The PDK used here is ASAP7 with modified .lib files: the timing, capacitance and power values were changed, while the .lef, .gds and wire RC files are unchanged. All results below are for the modified .lib, and differ from what the original PDK gives.

File: src/rtl/l2_access_sequencer_if.sv
// Signal bundle between the L2 access sequencer and its environment
// (L1 requests, snoops, tag lookup, line-state update, shared bus, L1 response).
interface l2_access_sequencer_if #(
    parameter int ADDR_BITS = 32,
    parameter int WAYS      = 8
);
    logic                     l1_valid;
    logic                     l1_ready;
    logic [7:0]               l1_op;
    logic [ADDR_BITS-1:0]     l1_addr;
    logic                     snp_valid;
    logic                     snp_ready;
    logic [7:0]               snp_op;
    logic [ADDR_BITS-1:0]     snp_addr;
    logic                     lk_start;
    logic                     lk_done;
    logic                     lk_hit;
    logic [$clog2(WAYS)-1:0]  lk_way;
    logic [1:0]               lk_mesi;
    logic [ADDR_BITS-1:0]     lk_vaddr;
    logic [ADDR_BITS-1:0]     addr;
    logic                     upd_en;
    logic [$clog2(WAYS)-1:0]  upd_way;
    logic [1:0]               upd_mesi;
    logic                     upd_lru;
    logic                     bus_req;
    logic [7:0]               bus_op;
    logic                     bus_done;
    logic                     resp_valid;
    logic                     resp_hit;

    // The sequencer side.
    modport slave (
        input  l1_valid, l1_op, l1_addr, snp_valid, snp_op, snp_addr,
               lk_done, lk_hit, lk_way, lk_mesi, lk_vaddr, bus_done,
        output l1_ready, snp_ready, lk_start, addr, upd_en, upd_way,
               upd_mesi, upd_lru, bus_req, bus_op, resp_valid, resp_hit
    );

    // The environment side (L1, snoop source, tag array, bus).
    modport master (
        output l1_valid, l1_op, l1_addr, snp_valid, snp_op, snp_addr,
               lk_done, lk_hit, lk_way, lk_mesi, lk_vaddr, bus_done,
        input  l1_ready, snp_ready, lk_start, addr, upd_en, upd_way,
               upd_mesi, upd_lru, bus_req, bus_op, resp_valid, resp_hit
    );
endinterface

File: src/rtl/l2_access_sequencer.sv
// L2 access sequencer: serialises snoops and L1 requests through tag lookup,
// optional writeback / line fetch on the shared bus, MESI update and L1 response.
module l2_access_sequencer #(
    parameter int ADDR_BITS = 32,
    parameter int WAYS      = 8
) (
    input  logic                  clock,
    input  logic                  reset,
    l2_access_sequencer_if.slave  sif
);
    localparam int WAY_BITS = $clog2(WAYS);

    localparam logic [7:0] OP_R = 8'h52;
    localparam logic [7:0] OP_W = 8'h57;
    localparam logic [7:0] OP_M = 8'h4D;
    localparam logic [7:0] OP_I = 8'h49;

    localparam logic [1:0] MESI_I = 2'b00;
    localparam logic [1:0] MESI_S = 2'b01;
    localparam logic [1:0] MESI_E = 2'b10;
    localparam logic [1:0] MESI_M = 2'b11;

    typedef enum logic [2:0] {IDLE, LOOKUP, WB, FETCH, UPDATE, RESP} state_t;

    state_t                 state_reg,  state_next;
    logic                   is_snp_reg, is_snp_next;
    logic [7:0]             op_reg,     op_next;
    logic [ADDR_BITS-1:0]   addr_reg,   addr_next;
    logic                   lk_first_reg, lk_first_next;
    logic                   hit_reg,    hit_next;
    logic [WAY_BITS-1:0]    way_reg,    way_next;
    logic [1:0]             mesi_reg,   mesi_next;
    logic [ADDR_BITS-1:0]   vaddr_reg,  vaddr_next;
    logic                   bus_gap_reg, bus_gap_next;
    logic                   snp_legal;

    assign snp_legal = (op_reg == OP_R) || (op_reg == OP_W) ||
                       (op_reg == OP_M) || (op_reg == OP_I);

    always_ff @(posedge clock or posedge reset) begin
        if (reset) begin
            state_reg    <= IDLE;
            is_snp_reg   <= 1'b0;
            op_reg       <= 8'h00;
            addr_reg     <= '0;
            lk_first_reg <= 1'b0;
            hit_reg      <= 1'b0;
            way_reg      <= '0;
            mesi_reg     <= MESI_I;
            vaddr_reg    <= '0;
            bus_gap_reg  <= 1'b0;
        end else begin
            state_reg    <= state_next;
            is_snp_reg   <= is_snp_next;
            op_reg       <= op_next;
            addr_reg     <= addr_next;
            lk_first_reg <= lk_first_next;
            hit_reg      <= hit_next;
            way_reg      <= way_next;
            mesi_reg     <= mesi_next;
            vaddr_reg    <= vaddr_next;
            bus_gap_reg  <= bus_gap_next;
        end
    end

    always_comb begin
        state_next    = state_reg;
        is_snp_next   = is_snp_reg;
        op_next       = op_reg;
        addr_next     = addr_reg;
        lk_first_next = 1'b0;
        hit_next      = hit_reg;
        way_next      = way_reg;
        mesi_next     = mesi_reg;
        vaddr_next    = vaddr_reg;
        bus_gap_next  = 1'b0;

        sif.l1_ready   = 1'b0;
        sif.snp_ready  = 1'b0;
        sif.lk_start   = 1'b0;
        sif.addr       = '0;
        sif.upd_en     = 1'b0;
        sif.upd_way    = '0;
        sif.upd_mesi   = MESI_I;
        sif.upd_lru    = 1'b0;
        sif.bus_req    = 1'b0;
        sif.bus_op     = 8'h00;
        sif.resp_valid = 1'b0;
        sif.resp_hit   = 1'b0;

        case (state_reg)
            IDLE: begin
                // Ready reflects what is actually accepted: a snoop wins the cycle.
                sif.snp_ready = !reset;
                sif.l1_ready  = !reset && !sif.snp_valid;
                if (sif.snp_valid) begin
                    is_snp_next   = 1'b1;
                    op_next       = sif.snp_op;
                    addr_next     = sif.snp_addr;
                    lk_first_next = 1'b1;
                    state_next    = LOOKUP;
                end else if (sif.l1_valid) begin
                    is_snp_next   = 1'b0;
                    op_next       = (sif.l1_op == OP_W) ? OP_W : OP_R;
                    addr_next     = sif.l1_addr;
                    lk_first_next = 1'b1;
                    state_next    = LOOKUP;
                end
            end
            LOOKUP: begin
                sif.lk_start = lk_first_reg;
                sif.addr     = addr_reg;
                if (sif.lk_done) begin
                    hit_next   = sif.lk_hit;
                    way_next   = sif.lk_way;
                    mesi_next  = sif.lk_mesi;
                    vaddr_next = sif.lk_vaddr;
                    if (is_snp_reg) begin
                        if (!sif.lk_hit || !snp_legal)
                            state_next = IDLE;
                        else if (sif.lk_mesi == MESI_M && (op_reg == OP_R || op_reg == OP_M))
                            state_next = WB;
                        else
                            state_next = UPDATE;
                    end else begin
                        if (sif.lk_hit)
                            state_next = UPDATE;
                        else if (sif.lk_mesi == MESI_M)
                            state_next = WB;
                        else
                            state_next = FETCH;
                    end
                end
            end
            WB: begin
                sif.bus_req = 1'b1;
                sif.bus_op  = OP_W;
                sif.addr    = is_snp_reg ? addr_reg : vaddr_reg;
                if (sif.bus_done) begin
                    state_next   = is_snp_reg ? UPDATE : FETCH;
                    // Force one idle bus cycle between writeback and fetch.
                    bus_gap_next = !is_snp_reg;
                end
            end
            FETCH: begin
                sif.bus_req = !bus_gap_reg;
                sif.bus_op  = (op_reg == OP_W) ? OP_M : OP_R;
                sif.addr    = addr_reg;
                if (sif.bus_done && !bus_gap_reg)
                    state_next = UPDATE;
            end
            UPDATE: begin
                sif.upd_en  = 1'b1;
                sif.upd_way = way_reg;
                sif.upd_lru = !is_snp_reg;
                if (is_snp_reg)
                    sif.upd_mesi = (op_reg == OP_R) ? MESI_S : MESI_I;
                else if (op_reg == OP_W)
                    sif.upd_mesi = MESI_M;
                else
                    sif.upd_mesi = hit_reg ? mesi_reg : MESI_E;
                state_next = is_snp_reg ? IDLE : RESP;
            end
            RESP: begin
                sif.resp_valid = 1'b1;
                sif.resp_hit   = hit_reg;
                state_next     = IDLE;
            end
            default: state_next = IDLE;
        endcase
    end
endmodule
File: src/flat_wrapper.sv
// flat-port wrapper written by rule: the top's interface ports become plain ports
module l2_access_sequencer_flat 
#(
    parameter int ADDR_BITS = 32,
    parameter int WAYS      = 8
)
  (clock, reset, sif_l1_valid, sif_l1_op, sif_l1_addr, sif_snp_valid, sif_snp_op, sif_snp_addr, sif_lk_done, sif_lk_hit, sif_lk_way, sif_lk_mesi, sif_lk_vaddr, sif_bus_done, sif_l1_ready, sif_snp_ready, sif_lk_start, sif_addr, sif_upd_en, sif_upd_way, sif_upd_mesi, sif_upd_lru, sif_bus_req, sif_bus_op, sif_resp_valid, sif_resp_hit);
  l2_access_sequencer_if #(.ADDR_BITS(ADDR_BITS), .WAYS(WAYS)) sif_i ();
  input  logic clock;
  input  logic reset;
  input wire logic [$bits(sif_i.l1_valid)-1:0] sif_l1_valid;
  input wire logic [$bits(sif_i.l1_op)-1:0] sif_l1_op;
  input wire logic [$bits(sif_i.l1_addr)-1:0] sif_l1_addr;
  input wire logic [$bits(sif_i.snp_valid)-1:0] sif_snp_valid;
  input wire logic [$bits(sif_i.snp_op)-1:0] sif_snp_op;
  input wire logic [$bits(sif_i.snp_addr)-1:0] sif_snp_addr;
  input wire logic [$bits(sif_i.lk_done)-1:0] sif_lk_done;
  input wire logic [$bits(sif_i.lk_hit)-1:0] sif_lk_hit;
  input wire logic [$bits(sif_i.lk_way)-1:0] sif_lk_way;
  input wire logic [$bits(sif_i.lk_mesi)-1:0] sif_lk_mesi;
  input wire logic [$bits(sif_i.lk_vaddr)-1:0] sif_lk_vaddr;
  input wire logic [$bits(sif_i.bus_done)-1:0] sif_bus_done;
  output wire logic [$bits(sif_i.l1_ready)-1:0] sif_l1_ready;
  output wire logic [$bits(sif_i.snp_ready)-1:0] sif_snp_ready;
  output wire logic [$bits(sif_i.lk_start)-1:0] sif_lk_start;
  output wire logic [$bits(sif_i.addr)-1:0] sif_addr;
  output wire logic [$bits(sif_i.upd_en)-1:0] sif_upd_en;
  output wire logic [$bits(sif_i.upd_way)-1:0] sif_upd_way;
  output wire logic [$bits(sif_i.upd_mesi)-1:0] sif_upd_mesi;
  output wire logic [$bits(sif_i.upd_lru)-1:0] sif_upd_lru;
  output wire logic [$bits(sif_i.bus_req)-1:0] sif_bus_req;
  output wire logic [$bits(sif_i.bus_op)-1:0] sif_bus_op;
  output wire logic [$bits(sif_i.resp_valid)-1:0] sif_resp_valid;
  output wire logic [$bits(sif_i.resp_hit)-1:0] sif_resp_hit;
  assign sif_i.l1_valid = sif_l1_valid;
  assign sif_i.l1_op = sif_l1_op;
  assign sif_i.l1_addr = sif_l1_addr;
  assign sif_i.snp_valid = sif_snp_valid;
  assign sif_i.snp_op = sif_snp_op;
  assign sif_i.snp_addr = sif_snp_addr;
  assign sif_i.lk_done = sif_lk_done;
  assign sif_i.lk_hit = sif_lk_hit;
  assign sif_i.lk_way = sif_lk_way;
  assign sif_i.lk_mesi = sif_lk_mesi;
  assign sif_i.lk_vaddr = sif_lk_vaddr;
  assign sif_i.bus_done = sif_bus_done;
  assign sif_l1_ready = sif_i.l1_ready;
  assign sif_snp_ready = sif_i.snp_ready;
  assign sif_lk_start = sif_i.lk_start;
  assign sif_addr = sif_i.addr;
  assign sif_upd_en = sif_i.upd_en;
  assign sif_upd_way = sif_i.upd_way;
  assign sif_upd_mesi = sif_i.upd_mesi;
  assign sif_upd_lru = sif_i.upd_lru;
  assign sif_bus_req = sif_i.bus_req;
  assign sif_bus_op = sif_i.bus_op;
  assign sif_resp_valid = sif_i.resp_valid;
  assign sif_resp_hit = sif_i.resp_hit;
  l2_access_sequencer #(.ADDR_BITS(ADDR_BITS), .WAYS(WAYS)) u_core (.clock(clock), .reset(reset), .sif(sif_i));
endmodule
File: config.mk
export PLATFORM = asap7
export DESIGN_NAME = l2_access_sequencer_flat
export DESIGN_NICKNAME = d
export VERILOG_FILES = /design/src/rtl/l2_access_sequencer_if.sv /design/src/rtl/l2_access_sequencer.sv /design/src/flat_wrapper.sv
export SDC_FILE = /design/constraint.sdc
export NUM_CORES = 1
export LEC_CHECK = 0
export BUFFER_PORTS_ARGS = -buffer_cell BUFx2_ASAP7_75t_R
export CAP_MARGIN = 20
export CORE_ASPECT_RATIO = 0.5
export CORE_MARGIN = 0.75
export CORE_UTILIZATION = 52
export CORNER = TC
export DETAILED_ROUTE_END_ITERATION = 6
export GPL_ROUTABILITY_DRIVEN = 0
export PLACE_DENSITY = 0.82
export SETUP_SLACK_MARGIN = 30.0
export SLEW_MARGIN = 25
export SYNTH_ARGS = -nofsm -noshare
export SYNTH_HDL_FRONTEND = slang
export SYNTH_SLANG_ARGS = --single-unit
export TC_NLDM_LIB_FILES = /design/modified/asap7sc7p5t_AO_RVT_TT_nldm_211120.lib /design/modified/asap7sc7p5t_INVBUF_RVT_TT_nldm_220122.lib /design/modified/asap7sc7p5t_OA_RVT_TT_nldm_211120.lib /design/modified/asap7sc7p5t_SIMPLE_RVT_TT_nldm_211120.lib /design/modified/asap7sc7p5t_SEQ_RVT_TT_nldm_220123.lib
File: constraint.sdc
# times in ps, capacitances in fF
create_clock -name clock -period 700 [get_ports clock]
set_clock_uncertainty 15 [all_clocks]
set_input_delay 35 -clock clock [delete_from_list [all_inputs] [get_ports clock]]
set_output_delay 35 -clock clock [all_outputs]
set_load 10 [all_outputs]
File: asap7_excerpts/config.mk
# Excerpt of asap7/config.mk
# A value set with ?= is a default, which the design's own settings replace.
export DONT_USE_CELLS          = *x1p*_ASAP7* *xp*_ASAP7*
export DONT_USE_CELLS          += SDF* ICG*
export MIN_ROUTING_LAYER       ?= M2
export MIN_CLK_ROUTING_LAYER   ?= M4
export MAX_ROUTING_LAYER       ?= M7
File: asap7_excerpts/tech.lef
# Excerpt of asap7/lef/asap7_tech_1x_201209.lef
LAYER M2
  TYPE ROUTING ;
  DIRECTION HORIZONTAL ;
  WIDTH 0.018 ;
  PITCH 0.045 0.036 ;
END M2
LAYER M3
  TYPE ROUTING ;
  DIRECTION VERTICAL ;
  PITCH 0.036 ;
  WIDTH 0.018 ;
END M3
LAYER M4
  TYPE ROUTING ;
  DIRECTION HORIZONTAL ;
  PITCH 0.048 ;
  WIDTH 0.024 ;
END M4
LAYER M5
  TYPE ROUTING ;
  DIRECTION VERTICAL ;
  PITCH 0.048 ;
  WIDTH 0.024 ;
END M5
LAYER M6
  TYPE ROUTING ;
  DIRECTION HORIZONTAL ;
  PITCH 0.064 ;
  WIDTH 0.032 ;
END M6
LAYER M7
  TYPE ROUTING ;
  DIRECTION VERTICAL ;
  PITCH 0.064 ;
  WIDTH 0.032 ;
  TYPE ROUTING ;
  DIRECTION VERTICAL ;
END M7
# Excerpt of asap7/lef/asap7sc7p5t_28_R_1x_220121a.lef
SITE asap7sc7p5t
  CLASS CORE ;
  SIZE 0.054 BY 0.270 ;
END asap7sc7p5t
File: asap7_excerpts/setRC.tcl
# Excerpt of asap7/setRC.tcl
# Resistance in kohm and capacitance in fF, per um of wire. Final timing uses extracted values instead.
set_layer_rc -layer M2 -resistance 4.62311E-02 -capacitance 1.84542E-01
set_layer_rc -layer M3 -resistance 3.63251E-02 -capacitance 1.53955E-01
set_layer_rc -layer M4 -resistance 2.03083E-02 -capacitance 1.89434E-01
set_layer_rc -layer M5 -resistance 1.93005E-02 -capacitance 1.71593E-01
set_layer_rc -layer M6 -resistance 1.18619E-02 -capacitance 1.76146E-01
set_layer_rc -layer M7 -resistance 1.25311E-02 -capacitance 1.47030E-01
set_wire_rc -signal -resistance 3.23151E-02 -capacitance 1.73323E-01
set_wire_rc -clock -resistance 5.13971E-02 -capacitance 1.44549E-01
File: asap7_excerpts/modified/cells.lib
/* modified .lib (not the original values) */
/* An excerpt, not the whole library; the values are the modified ones that the flow read. Cells:
   for some kinds of gate, the type with the most instances after synthesis (run 1). Some cells of
   the worst setup path after layout (run 1) are included. Delay tables are given for some arcs of
   that path, cut to the rows and columns near its slews and loads. Of an arc's conditions, only
   those that set its delay on the path are kept. The other tables are samples, cut to their first
   index points. All files have the units and conditions of the first. Other cells, attributes and
   tables are omitted. */
/* /design/modified/asap7sc7p5t_AO_RVT_TT_nldm_211120.lib (modified) */
library (asap7sc7p5t_AO_RVT_TT_nldm_211120) {
  delay_model : table_lookup;
  capacitive_load_unit (1,ff);
  leakage_power_unit : "1pW";
  time_unit : "1ps";
  voltage_unit : "1V";
  nom_voltage : 0.7;
  lu_table_template (delay_template_7x7_x1) {
    variable_1 : input_net_transition;
    variable_2 : total_output_net_capacitance;
  }
  cell (AOI21x1_ASAP7_75t_R) {
    area : 0.11664;
    leakage_power () {
      value : 106.646;
    }
    pin (Y) {
      direction : output;
      function : "(!A1 * !B) + (!A2 * !B)";
      timing () {
        related_pin : "A1";
        timing_sense : negative_unate;
        timing_type : combinational;
        cell_rise (delay_template_7x7_x1) {
          index_1 ("5, 10, 20");
          index_2 ("0.36, 0.72");
          values ( \
            "10.4445, 12.3977", \
            "12.0387, 13.9734", \
            "14.4174, 16.7465" \
          );
        }
      }
    }
    pin (A1) {
      direction : input;
      capacitance : 1.13477;
      rise_capacitance : 1.12081;
      fall_capacitance : 1.13477;
    }
    pin (A2) {
      direction : input;
      capacitance : 0.982555;
      rise_capacitance : 0.982555;
      fall_capacitance : 0.981714;
    }
    pin (B) {
      direction : input;
      capacitance : 1.15706;
      rise_capacitance : 1.15706;
      fall_capacitance : 1.15505;
    }
  }
}
/* /design/modified/asap7sc7p5t_INVBUF_RVT_TT_nldm_220122.lib (modified) */
library (asap7sc7p5t_INVBUF_RVT_TT_nldm_211120) {
  lu_table_template (delay_template_7x7_x1) {
    variable_1 : input_net_transition;
    variable_2 : total_output_net_capacitance;
  }
  cell (BUFx2_ASAP7_75t_R) {
    area : 0.0729;
    leakage_power () {
      value : 85.9484;
    }
    pin (Y) {
      direction : output;
      function : "A";
      timing () {
        related_pin : "A";
        timing_sense : positive_unate;
        timing_type : combinational;
        cell_fall (delay_template_7x7_x1) {
          index_1 ("40, 80, 160");
          index_2 ("2.88, 5.76, 11.52");
          values ( \
            "35.7611, 41.4151, 51.813", \
            "45.5228, 51.4679, 61.978", \
            "59.0691, 65.4448, 76.2206" \
          );
        }
      }
    }
    pin (A) {
      direction : input;
      capacitance : 0.486194;
      rise_capacitance : 0.486194;
      fall_capacitance : 0.486149;
    }
  }
  cell (BUFx3_ASAP7_75t_R) {
    area : 0.08748;
    pin (Y) {
      direction : output;
      function : "A";
      timing () {
        related_pin : "A";
        timing_sense : positive_unate;
        timing_type : combinational;
        cell_rise (delay_template_7x7_x1) {
          index_1 ("160, 320");
          index_2 ("5.76, 11.52, 23.04, 46.08");
          values ( \
            "52.8197, 61.2968, 77.696, 110.41", \
            "66.424, 75.1608, 91.4481, 123.97" \
          );
        }
      }
    }
    pin (A) {
      direction : input;
      capacitance : 0.572927;
      rise_capacitance : 0.572927;
      fall_capacitance : 0.572905;
    }
  }
  cell (INVx1_ASAP7_75t_R) {
    area : 0.04374;
    leakage_power () {
      value : 43.485;
    }
    pin (Y) {
      direction : output;
      function : "!A";
      timing () {
        related_pin : "A";
        timing_sense : negative_unate;
        timing_type : combinational;
        cell_rise (delay_template_7x7_x1) {
          index_1 ("5, 10, 20");
          index_2 ("0.72, 1.44, 2.88");
          values ( \
            "11.3968, 16.2381, 25.6996", \
            "14.3539, 19.1662, 28.5663", \
            "19.1288, 25.1932, 34.9216" \
          );
        }
      }
    }
    pin (A) {
      direction : input;
      capacitance : 0.644725;
      rise_capacitance : 0.644725;
      fall_capacitance : 0.644433;
    }
  }
}
/* /design/modified/asap7sc7p5t_OA_RVT_TT_nldm_211120.lib (modified) */
library (asap7sc7p5t_OA_RVT_TT_nldm_211120) {
  lu_table_template (delay_template_7x7_x1) {
    variable_1 : input_net_transition;
    variable_2 : total_output_net_capacitance;
  }
  power_lut_template (power_template_7x7_x1) {
    variable_1 : input_transition_time;
    variable_2 : total_output_net_capacitance;
  }
  cell (OA21x2_ASAP7_75t_R) {
    area : 0.10206;
    leakage_power () {
      value : 165.374;
    }
    pin (Y) {
      direction : output;
      function : "(A1 * B) + (A2 * B)";
      internal_power () {
        related_pin : "B";
        when : "(!A1 * A2)";
        rise_power (power_template_7x7_x1) {
          index_1 ("5, 10, 20");
          index_2 ("1.44, 2.88");
          values ( \
            "0.102979, 0.107956", \
            "0.100784, 0.10561", \
            "0.0983028, 0.100537" \
          );
        }
      }
    }
    pin (A1) {
      direction : input;
      capacitance : 0.615699;
      rise_capacitance : 0.607331;
      fall_capacitance : 0.615699;
    }
    pin (A2) {
      direction : input;
      capacitance : 0.649229;
      rise_capacitance : 0.648156;
      fall_capacitance : 0.649229;
    }
    pin (B) {
      direction : input;
      capacitance : 0.635646;
      rise_capacitance : 0.635646;
      fall_capacitance : 0.627273;
    }
  }
  cell (OAI22x1_ASAP7_75t_R) {
    area : 0.1458;
    pin (Y) {
      direction : output;
      function : "(!A1 * !A2) + (!B1 * !B2)";
      timing () {
        related_pin : "A2";
        timing_sense : negative_unate;
        timing_type : combinational;
        when : "(!A1 * B1 * !B2)";
        cell_fall (delay_template_7x7_x1) {
          index_1 ("40, 80, 160");
          index_2 ("0.72, 1.44");
          values ( \
            "22.7139, 27.1432", \
            "29.0769, 35.0181", \
            "37.1639, 45.2365" \
          );
        }
      }
    }
    pin (A1) {
      direction : input;
      capacitance : 1.188;
      rise_capacitance : 1.17018;
      fall_capacitance : 1.188;
    }
    pin (A2) {
      direction : input;
      capacitance : 1.3411;
      rise_capacitance : 1.3411;
      fall_capacitance : 1.33898;
    }
    pin (B1) {
      direction : input;
      capacitance : 1.08641;
      rise_capacitance : 1.08455;
      fall_capacitance : 1.08641;
    }
    pin (B2) {
      direction : input;
      capacitance : 1.24519;
      rise_capacitance : 1.24519;
      fall_capacitance : 1.22799;
    }
  }
}
/* /design/modified/asap7sc7p5t_SIMPLE_RVT_TT_nldm_211120.lib (modified) */
library (asap7sc7p5t_SIMPLE_RVT_TT_nldm_211120) {
  lu_table_template (delay_template_7x7_x1) {
    variable_1 : input_net_transition;
    variable_2 : total_output_net_capacitance;
  }
  power_lut_template (power_template_7x7_x1) {
    variable_1 : input_transition_time;
    variable_2 : total_output_net_capacitance;
  }
  cell (AND4x1_ASAP7_75t_R) {
    area : 0.10206;
    leakage_power () {
      value : 39.615;
    }
    pin (Y) {
      direction : output;
      function : "(A * B * C * D)";
      timing () {
        related_pin : "A";
        timing_sense : positive_unate;
        timing_type : combinational;
        cell_rise (delay_template_7x7_x1) {
          index_1 ("5, 10, 20");
          index_2 ("0.72, 1.44, 2.88");
          values ( \
            "41.2093, 47.6639, 58.5866", \
            "42.9755, 49.4854, 60.3275", \
            "47.0644, 53.5122, 64.3977" \
          );
        }
      }
    }
    pin (A) {
      direction : input;
      capacitance : 0.535158;
      rise_capacitance : 0.534117;
      fall_capacitance : 0.535158;
    }
    pin (B) {
      direction : input;
      capacitance : 0.497269;
      rise_capacitance : 0.497269;
      fall_capacitance : 0.487052;
    }
    pin (C) {
      direction : input;
      capacitance : 0.494374;
      rise_capacitance : 0.494374;
      fall_capacitance : 0.482481;
    }
    pin (D) {
      direction : input;
      capacitance : 0.511001;
      rise_capacitance : 0.511001;
      fall_capacitance : 0.499322;
    }
  }
  cell (NAND2x1_ASAP7_75t_R) {
    area : 0.08748;
    leakage_power () {
      value : 55.6537;
    }
    pin (Y) {
      direction : output;
      function : "(!A) + (!B)";
      timing () {
        related_pin : "B";
        timing_sense : negative_unate;
        timing_type : combinational;
        cell_rise (delay_template_7x7_x1) {
          index_1 ("80, 160");
          index_2 ("0.72, 1.44");
          values ( \
            "39.852, 50.6492", \
            "55.2687, 69.7808" \
          );
        }
      }
      internal_power () {
        related_pin : "B";
        rise_power (power_template_7x7_x1) {
          index_1 ("5, 10, 20");
          index_2 ("0.72, 1.44, 2.88");
          values ( \
            "0.139604, 0.145158, 0.149656", \
            "0.134112, 0.138463, 0.143496", \
            "0.128679, 0.13199, 0.137004" \
          );
        }
      }
    }
    pin (A) {
      direction : input;
      capacitance : 1.0694;
      rise_capacitance : 1.0694;
      fall_capacitance : 1.03029;
    }
    pin (B) {
      direction : input;
      capacitance : 1.06956;
      rise_capacitance : 1.06795;
      fall_capacitance : 1.06956;
    }
  }
  cell (NOR2x1_ASAP7_75t_R) {
    area : 0.08748;
    leakage_power () {
      value : 61.5471;
    }
    pin (Y) {
      direction : output;
      function : "(!A * !B)";
      timing () {
        related_pin : "A";
        timing_sense : negative_unate;
        timing_type : combinational;
        cell_rise (delay_template_7x7_x1) {
          index_1 ("5, 10, 20");
          index_2 ("0.72, 1.44");
          values ( \
            "15.7635, 20.5287", \
            "18.3173, 23.1201", \
            "22.372, 27.7164" \
          );
        }
      }
    }
    pin (A) {
      direction : input;
      capacitance : 1.0314;
      rise_capacitance : 0.992655;
      fall_capacitance : 1.0314;
    }
    pin (B) {
      direction : input;
      capacitance : 1.0477;
      rise_capacitance : 1.0477;
      fall_capacitance : 1.04515;
    }
  }
  cell (OR3x1_ASAP7_75t_R) {
    area : 0.08748;
    leakage_power () {
      value : 90.8836;
    }
    pin (Y) {
      direction : output;
      function : "(A) + (B) + (C)";
      timing () {
        related_pin : "C";
        timing_sense : positive_unate;
        timing_type : combinational;
        cell_rise (delay_template_7x7_x1) {
          index_1 ("40, 80");
          index_2 ("5.76, 11.52, 23.04, 46.08");
          values ( \
            "55.2804, 83.7799, 140.558, 253.974", \
            "62.9739, 91.4475, 148.231, 261.65" \
          );
        }
      }
    }
    pin (A) {
      direction : input;
      capacitance : 0.703896;
      rise_capacitance : 0.703896;
      fall_capacitance : 0.7014;
    }
    pin (B) {
      direction : input;
      capacitance : 0.658144;
      rise_capacitance : 0.644674;
      fall_capacitance : 0.658144;
    }
    pin (C) {
      direction : input;
      capacitance : 0.658484;
      rise_capacitance : 0.643758;
      fall_capacitance : 0.658484;
    }
  }
  cell (TIEHIx1_ASAP7_75t_R) {
    area : 0.04374;
    leakage_power () {
      value : 0.666393;
    }
    pin (H) {
      direction : output;
      function : "1";
    }
  }
}
/* /design/modified/asap7sc7p5t_SEQ_RVT_TT_nldm_220123.lib (modified) */
library (asap7sc7p5t_SEQ_RVT_TT_nldm_220123) {
  lu_table_template (delay_template_7x7) {
    variable_1 : input_net_transition;
    variable_2 : total_output_net_capacitance;
  }
  power_lut_template (passive_power_template_7x1) {
    variable_1 : input_transition_time;
  }
  cell (DFFASRHQNx1_ASAP7_75t_R) {
    area : 0.37908;
    leakage_power () {
      value : 121.193;
    }
    pin (QN) {
      direction : output;
      function : "IQN";
      timing () {
        related_pin : "CLK";
        timing_sense : non_unate;
        timing_type : rising_edge;
        cell_fall (delay_template_7x7) {
          index_1 ("20, 40, 80");
          index_2 ("11.52, 23.04, 46.08");
          values ( \
            "107.359, 146.133, 221.215", \
            "113.046, 151.79, 226.828", \
            "121.274, 160.028, 235.072" \
          );
        }
      }
    }
    pin (CLK) {
      direction : input;
      capacitance : 0.499931;
      rise_capacitance : 0.499931;
      fall_capacitance : 0.497984;
      internal_power () {
        when : "(!D * !RESETN * !SETN * !QN)";
        rise_power (passive_power_template_7x1) {
          index_1 ("5, 10, 20");
          values ( \
            "0.128167, 0.126772, 0.124429" \
          );
        }
      }
    }
    pin (D) {
      direction : input;
      capacitance : 0.606613;
      rise_capacitance : 0.606613;
      fall_capacitance : 0.603455;
    }
    pin (RESETN) {
      direction : input;
      capacitance : 0.798973;
      rise_capacitance : 0.798973;
      fall_capacitance : 0.79631;
    }
    pin (SETN) {
      direction : input;
      capacitance : 1.16581;
      rise_capacitance : 1.16342;
      fall_capacitance : 1.16581;
    }
    ff (IQN,IQNN) {
      clear : "!SETN";
      clocked_on : "CLK";
      next_state : "!D";
      preset : "!RESETN";
    }
  }
}
The following results are with the modified .lib, not the original.
Use of the excerpt's cells after synthesis (run 1)
{ "synth_cells_by_type": {"columns": ["cell", "n", "area_um2"], "rows": [
  ["DFFASRHQNx1", 84, 31.843],
  ["NAND2x1", 78, 6.823],
  ["INVx1", 57, 2.493],
  ["OA21x2", 42, 4.287],
  ["AOI21x1", 33, 3.849],
  ["OAI22x1", 32, 4.666],
  ["BUFx2", 31, 2.260],
  ["BUFx3", 10, 0.875],
  ["AND4x1", 8, 0.816],
  ["OR3x1", 8, 0.700],
  ["NOR2x1", 7, 0.612],
  ["TIEHIx1", 1, 0.044],
  ["types not in the excerpt (18)", 83, 9.112],
  ["total", 474, 68.380]
]} }

Cell delays on the worst setup path of the routed design (run 1)
With extracted wires. A load is pins plus wire; the timer also models wire resistance, so a delay can differ from the table's value at that load.
{ "layout_path_start": {"path_kind": "reg-to-output", "launch_clock_arrival_ps": 69.1} }
{ "layout_path_arcs": {"columns": ["cell", "pins", "edge_in_out", "wire_delay_in_ps", "input_slew_ps", "fanout", "load_cap_fF", "cell_delay_ps", "out_arrival_ps"], "rows": [
  ["DFFASRHQNx1", "CLK->QN", "rise->fall", 0.0, 29.8, 15, 12.74, 113.4, 182.5],
  ["NAND2x1", "B->Y", "fall->rise", 1.8, 105.3, 2, 1.34, 55.0, 239.2],
  ["OR3x1", "C->Y", "rise->rise", 0.1, 59.5, 13, 16.81, 111.2, 350.5],
  ["BUFx3", "A->Y", "rise->rise", 2.6, 199.3, 12, 18.91, 71.9, 425.0],
  ["OAI22x1", "A2->Y", "rise->fall", 6.8, 74.0, 1, 0.85, 29.2, 460.9],
  ["BUFx2", "A->Y", "fall->fall", 0.1, 46.4, 1, 10.15, 50.4, 511.4]
]} }
{ "layout_path_end": {"t_arrival_ps": 512.3, "t_required_ps": 650.0, "path_slack_ps": 137.7} }

The following results are with the modified .lib, not the original.
==> results of run 1 <==
[cell families (layout without fill, tap and decap cells)]
kind of cell,after synthesis,in the layout,share of synthesized area
other cells,2,86,0.00128
simple gates,123,123,0.162
compound gates,162,162,0.282
buf+inv,103,352,0.0889
flops,84,84,0.466
[synthesized netlist by cell type, drive strengths merged]
cell type and count:
DFFASRHQN 84, NAND2 78, INV 60, BUF 43, OA21 42, OA211 36
AOI21 33, OAI22 32, AND4 8, OR3 8, AND3 7, NOR2 7
AO32 6, AND2 4, AND5 4, AO21 4, OAI21 4, AOI22 3
OR2 3, OR4 3, AO22 1, AOI211 1, NAND3 1, TIEHI 1
TIELO 1
[per-layer routing]
layer,vias to the layer above,wire length (um)
M7,-,0
M6,0,0
M5,0,113
M4,127,155
M3,422,789
M2,3114,546
M1,2187,-
[worst min-delay path: cells and delay by family]
kind | cells | cell delay (ps)
compound gates | 1 | 28
buf+inv | 3 | 40
[cell type report]
class                           instances  share of cell area
Multi-Input combinational cell        285               0.326
Tie cell                               86              0.0403
Clock inverter                          4             0.00407
Timing Repair Buffer                  276               0.225
Clock buffer                           12              0.0155
Sequential cell                        84               0.341
Tap cell                               58              0.0181
Inverter                               60              0.0295
[per-stage QoR]
stage / utilization / setup WS, ps / power [W]
2_1_floorplan: - / 253 / 0.000635
3_3_place_gp: 0.661 / 227 / 0.000713
3_5_place_dp: 0.666 / 222 / 0.000721
4_1_cts: 0.730 / 140 / 0.000814
5_1_grt: 0.735 / 115 / 0.000844
6_report: 0.735 / 138 / 0.000816
[path summary, 6_finish.rpt]
path	startpoint	to	slack, ps	cells after the start
min in group asynchronous	reset	u_core.op_reg[4]	4	4
worst min register to register	u_core.op_reg[2]	u_core.op_reg[2]	50	1
max in group asynchronous	reset	u_core.vaddr_reg[10]	499	7
worst min-delay path	sif_snp_op[6]	u_core.op_reg[6]	3	4
worst max register to register	u_core.state_reg[0]	u_core.op_reg[2]	212	5
worst max-delay path	u_core.state_reg[0]	sif_addr[7]	138	5
[power by group]
group / switching, W / internal, W / total [W]
combinational: 0.000385 / 0.000147 / 0.000533
clock: 0.0000528 / 0.0000333 / 0.0000861
sequential: 0.0000794 / 0.000117 / 0.000197
[what timing repair did]
item                      4_1_cts  5_1_grt
hold buffers                   87        3
setup buffers                   0        0
hold endpoints to repair       59        3
==> results.yml, run 1 <==
floorplan:
  start_util: 0.539
  core_um2: 127
  die_w_um: 17.7
  die_y_um: 9.61
  die_area_um2: 170
  ios: 177
  num_rows: 29
detailed_routing:
  wl_um: 1600
  wl_per_cell_um: 1.85
  vias: 5850
  avgViaCountPerCell: 6.76
  dr.pass1.iters: 4
  drtIter0Drc: 119
  ant_nets: 0
  drc: 0
cts:
  cts_buffers: 9
  cts_tree: "built"
  h-tree-depth: 3
  cts.clk_slew.worst_paths_ps: 30
  clockBufferDepth: 2
  clk_latency_ps: 69
  numClockSinks: 84
  root_buffer: "BUFx4"
  cts_resized: 0
synthesis:
  ys_warn_count: 1
  ys_top_cells_by_area: "DFFASRHQNx1, NAND2x1, OAI22x1"
  synth.top_cell.area_share: 0.466
  synthCells: 474
  ys_seq_elements: 84
  netlist_area_um2: 68.4
  synth_seq_area_share: 0.466
  synth_top_area_cell: "DFFASRHQNx1"
  ys_types: 30
  syn_avg_cell_area_um2: 0.144
timing:
  timing.hold.ws_ps: 3.09
  setup_viol: 0
  max_freq_mhz: 1780
  hold_viol_final: 0
  tightest_slew_ps: 200
  slew_headroom: 0.376
  period_share: 0.803
  fin_crit_ps: 562
  slew_violations: 0
  finalSetupTns_ps: 0
  rsz0062_at_grt: "false"
global_route:
  grtUsagem2: 0.249
  grt-busiest-layer: "M2"
  grtUsagem4: 0.0344
  grt_pass1_wl_um: 2550
  track_usage: 0.116
  grt_overflow: 0
  grt_max_degree: 47
  grt_pass1_vias: 5680
  use_m3: 0.235
worst_setup_path:
  max_stage_delay_ps: 113
  arrival_ps: 512
  crit_fanout: 15
  crit_slowest_cell: "DFFASRHQNx1"
  worstSetupPathType: "flip-flop to output pin"
  endpoint_kind: "output pin"
  startpoint_type: "flip-flop"
  cp.required_ps: 650
  worst-path-buf-inv: 2
  cp_top_family: "simple AND/OR/NAND/NOR gates"
  worstPathCellList: "NAND2x1 > OR3x1 > BUFx3 > OAI22x1 > BUFx2"
power:
  ir_drop_uv: 5560
  power_density_mw_per_mm2: 8750
  p_leak_nw: 43.3
layout:
  num_antenna_cells: 0
  nNetsFinal: 926
  final_cell_mix: "BUFx2, DFFASRHQNx1, TIEHIx1, NAND2x1, INVx1"
  ff_latch_area_um2: 31.8
  final_area_um2: 93.3
  syn2layout_area_growth_pct: 36.4
  final_common_cell: "BUFx2"
  fillers: 681
  drive_gt1_frac: 0.475
  stdcell_count: 865
  multi_input_area_um2: 30.4
placed_design:
  placed_cells: 757
  dpl.hpwl_um: 1160
  dpl_cell_area_um2: 84.5
  io_buffers: 174
job:
  drv_cap: 0
min_path:
  hp-class: "input port to flip-flop"
outcome:
  status: "complete, no violations"
Note: power is estimated with default switching activity, not from simulation.
==> run 2, diff against run 1 <==
Clock period 700 ps to 580 ps, I/O delays scaled along.
The following results are with the modified .lib, not the original.
==> run 2 against run 1 <==
Effect of this change: largest cell class unchanged; critical endpoint is now sif_addr[11]; global-route usage up 0.48 points; final cell count increased by 7.9%; first-iteration DRC count is 10% lower; critical path type unchanged; count of clock-buffer cells in the layout shrank 3; flip-flop and latch count stayed put.
==> results.yml, run 2 (synthesis gave the netlist of run 1 again) <==
floorplan:
  die_area_um2: 170
  start_util: 0.539
  core_um2: 127
  ios: 177
  num_rows: 29
  die_w_um: 17.7
  die_y_um: 9.61
layout:
  drive_gt1_frac: 0.515
  stdcell_count: 933
  final_cell_mix: "BUFx2, DFFASRHQNx1, TIEHIx1, NAND2x1, INVx1"
  num_antenna_cells: 0
  nNetsFinal: 994
  finish.utilization: 0.767
  final_common_cell: "BUFx2"
  syn2layout_area_growth_pct: 42.3
placed_design:
  post-place-ws_ps: 114
  dpl.hpwl_um: 1120
  placed_cells: 758
  io_buffers: 174
detailed_routing:
  avgViaCountPerCell: 6.64
  wl_um: 1650
  drtIter0Drc: 107
  dr.pass1.iters: 4
  drc: 0
  ant_nets: 0
  vias: 6196
  wl_per_cell_um: 1.76
timing:
  period_share: 0.870
  max_freq_mhz: 1980
  fin_crit_ps: 504
  slew_headroom: 0.382
  finalSetupTns_ps: 0
  rsz0062_at_grt: "false"
  tightest_slew_ps: 198
  setup_viol: 0
  hold_viol_final: 0
  setup_ws_ps: 75.6
  slew_violations: 0
cts:
  cts.clk_slew.worst_paths_ps: 31
  h-tree-depth: 3
  postCtsSetupBuffers: 0
  clk_latency_ps: 70
  cts_tree: "built"
  numClockSinks: 84
  clockBufferDepth: 2
  cts_buffers: 9
  root_buffer: "BUFx4"
worst_setup_path:
  crit_fanout: 34
  startpoint_type: "flip-flop"
  cp.required_ps: 536
  crit_slowest_cell: "DFFASRHQNx1"
  endpoint_kind: "output pin"
  max_stage_delay_ps: 99
  worstSetupPathType: "flip-flop to output pin"
  worstPathCellList: "INVx2 > OR3x1 > BUFx3 > OAI22x1 > BUFx2"
  arrival_ps: 460
global_route:
  grt_max_degree: 47
  grt_overflow: 0
  grt_pass1_vias: 6140
  grt_pass1_wl_um: 2680
  track_usage: 0.121
min_path:
  hp-class: "input port to async pin"
job:
  drv_cap: 0
power:
  ir_drop_uv: 6300
  p_leak_nw: 46.2
  power_density_mw_per_mm2: 10200
outcome:
  status: "complete, no violations"
[run 2: path summary, 6_finish.rpt]
kind	cells after the start	endpoint	start	slack [ps]
hold reg to reg	1	u_core.addr_reg[18]	u_core.addr_reg[18]	49
hold / removal	3	u_core.vaddr_reg[31]	reset	2
min in group clock	4	u_core.vaddr_reg[26]	sif_lk_vaddr[26]	5
setup / recovery	5	sif_addr[11]	u_core.state_reg[2]	76
max in group asynchronous	4	u_core.state_reg[1]	reset	404
setup reg to reg	5	u_core.op_reg[2]	u_core.state_reg[1]	98
[run 2: cell type report]
type,instances,area (um2)
clock buffer,9,0.919
clock inverter,7,0.627
fill,606,29.5
inverter,60,2.76
multi-input combinational,285,30.4
sequential,84,31.8
tap,58,1.69
tie,86,3.76
timing repair buffer,344,25.4
[run 2: what timing repair did]
| action | 4_1_cts | 5_1_grt |
|---|---|---|
| hold buffers | 156 | 3 |
| setup endpoints to repair | 0 | 0 |
| endpoints found under the hold margin | 118 | 2 |
| gates resized for setup | 0 | 0 |
[run 2: critical path, delay by kind of cell, from the launching register on]
family,cells,cell delay (ps)
AND/OR/NAND/NOR,1,49
AO/OA/AOI/OAI,1,46
flip-flops,1,99
buffers and inverters,3,174
[run 2: layer usage]
| layer | GRT usage | up-vias | wire length, um |
|---|---|---|---|
| M2 | 0.258 | 3264 | 548 |
| M3 | 0.253 | 473 | 826 |
| M1 | - | 2323 | - |
| M7 | 0 | - | 0 |
| M4 | 0.0355 | 134 | 177 |
| M6 | 0 | 0 | 0 |
| M5 | 0.0427 | 2 | 94 |
[run 2: power by group]
part	leakage, nW	internal, W	total, W	switching [W]
logic	38.3	0.000194	0.000671	0.000478
registers	6.62	0.000142	0.000229	0.0000871
clock network	1.31	0.0000274	0.0000955	0.0000681
total	46.2	0.000363	0.000996	0.000633
[run 2: stage by stage]
step	total power (W)	area (um2)	hold slack [ps]
global route	0.00103	97.3	1.13
finish	0.000996	97.3	1.76
detailed placement	0.000872	84.2	49.1
floorplan	0.000766	72.1	25.3
global placement	0.000865	84.2	49.7
CTS	0.000994	97.1	-0.945
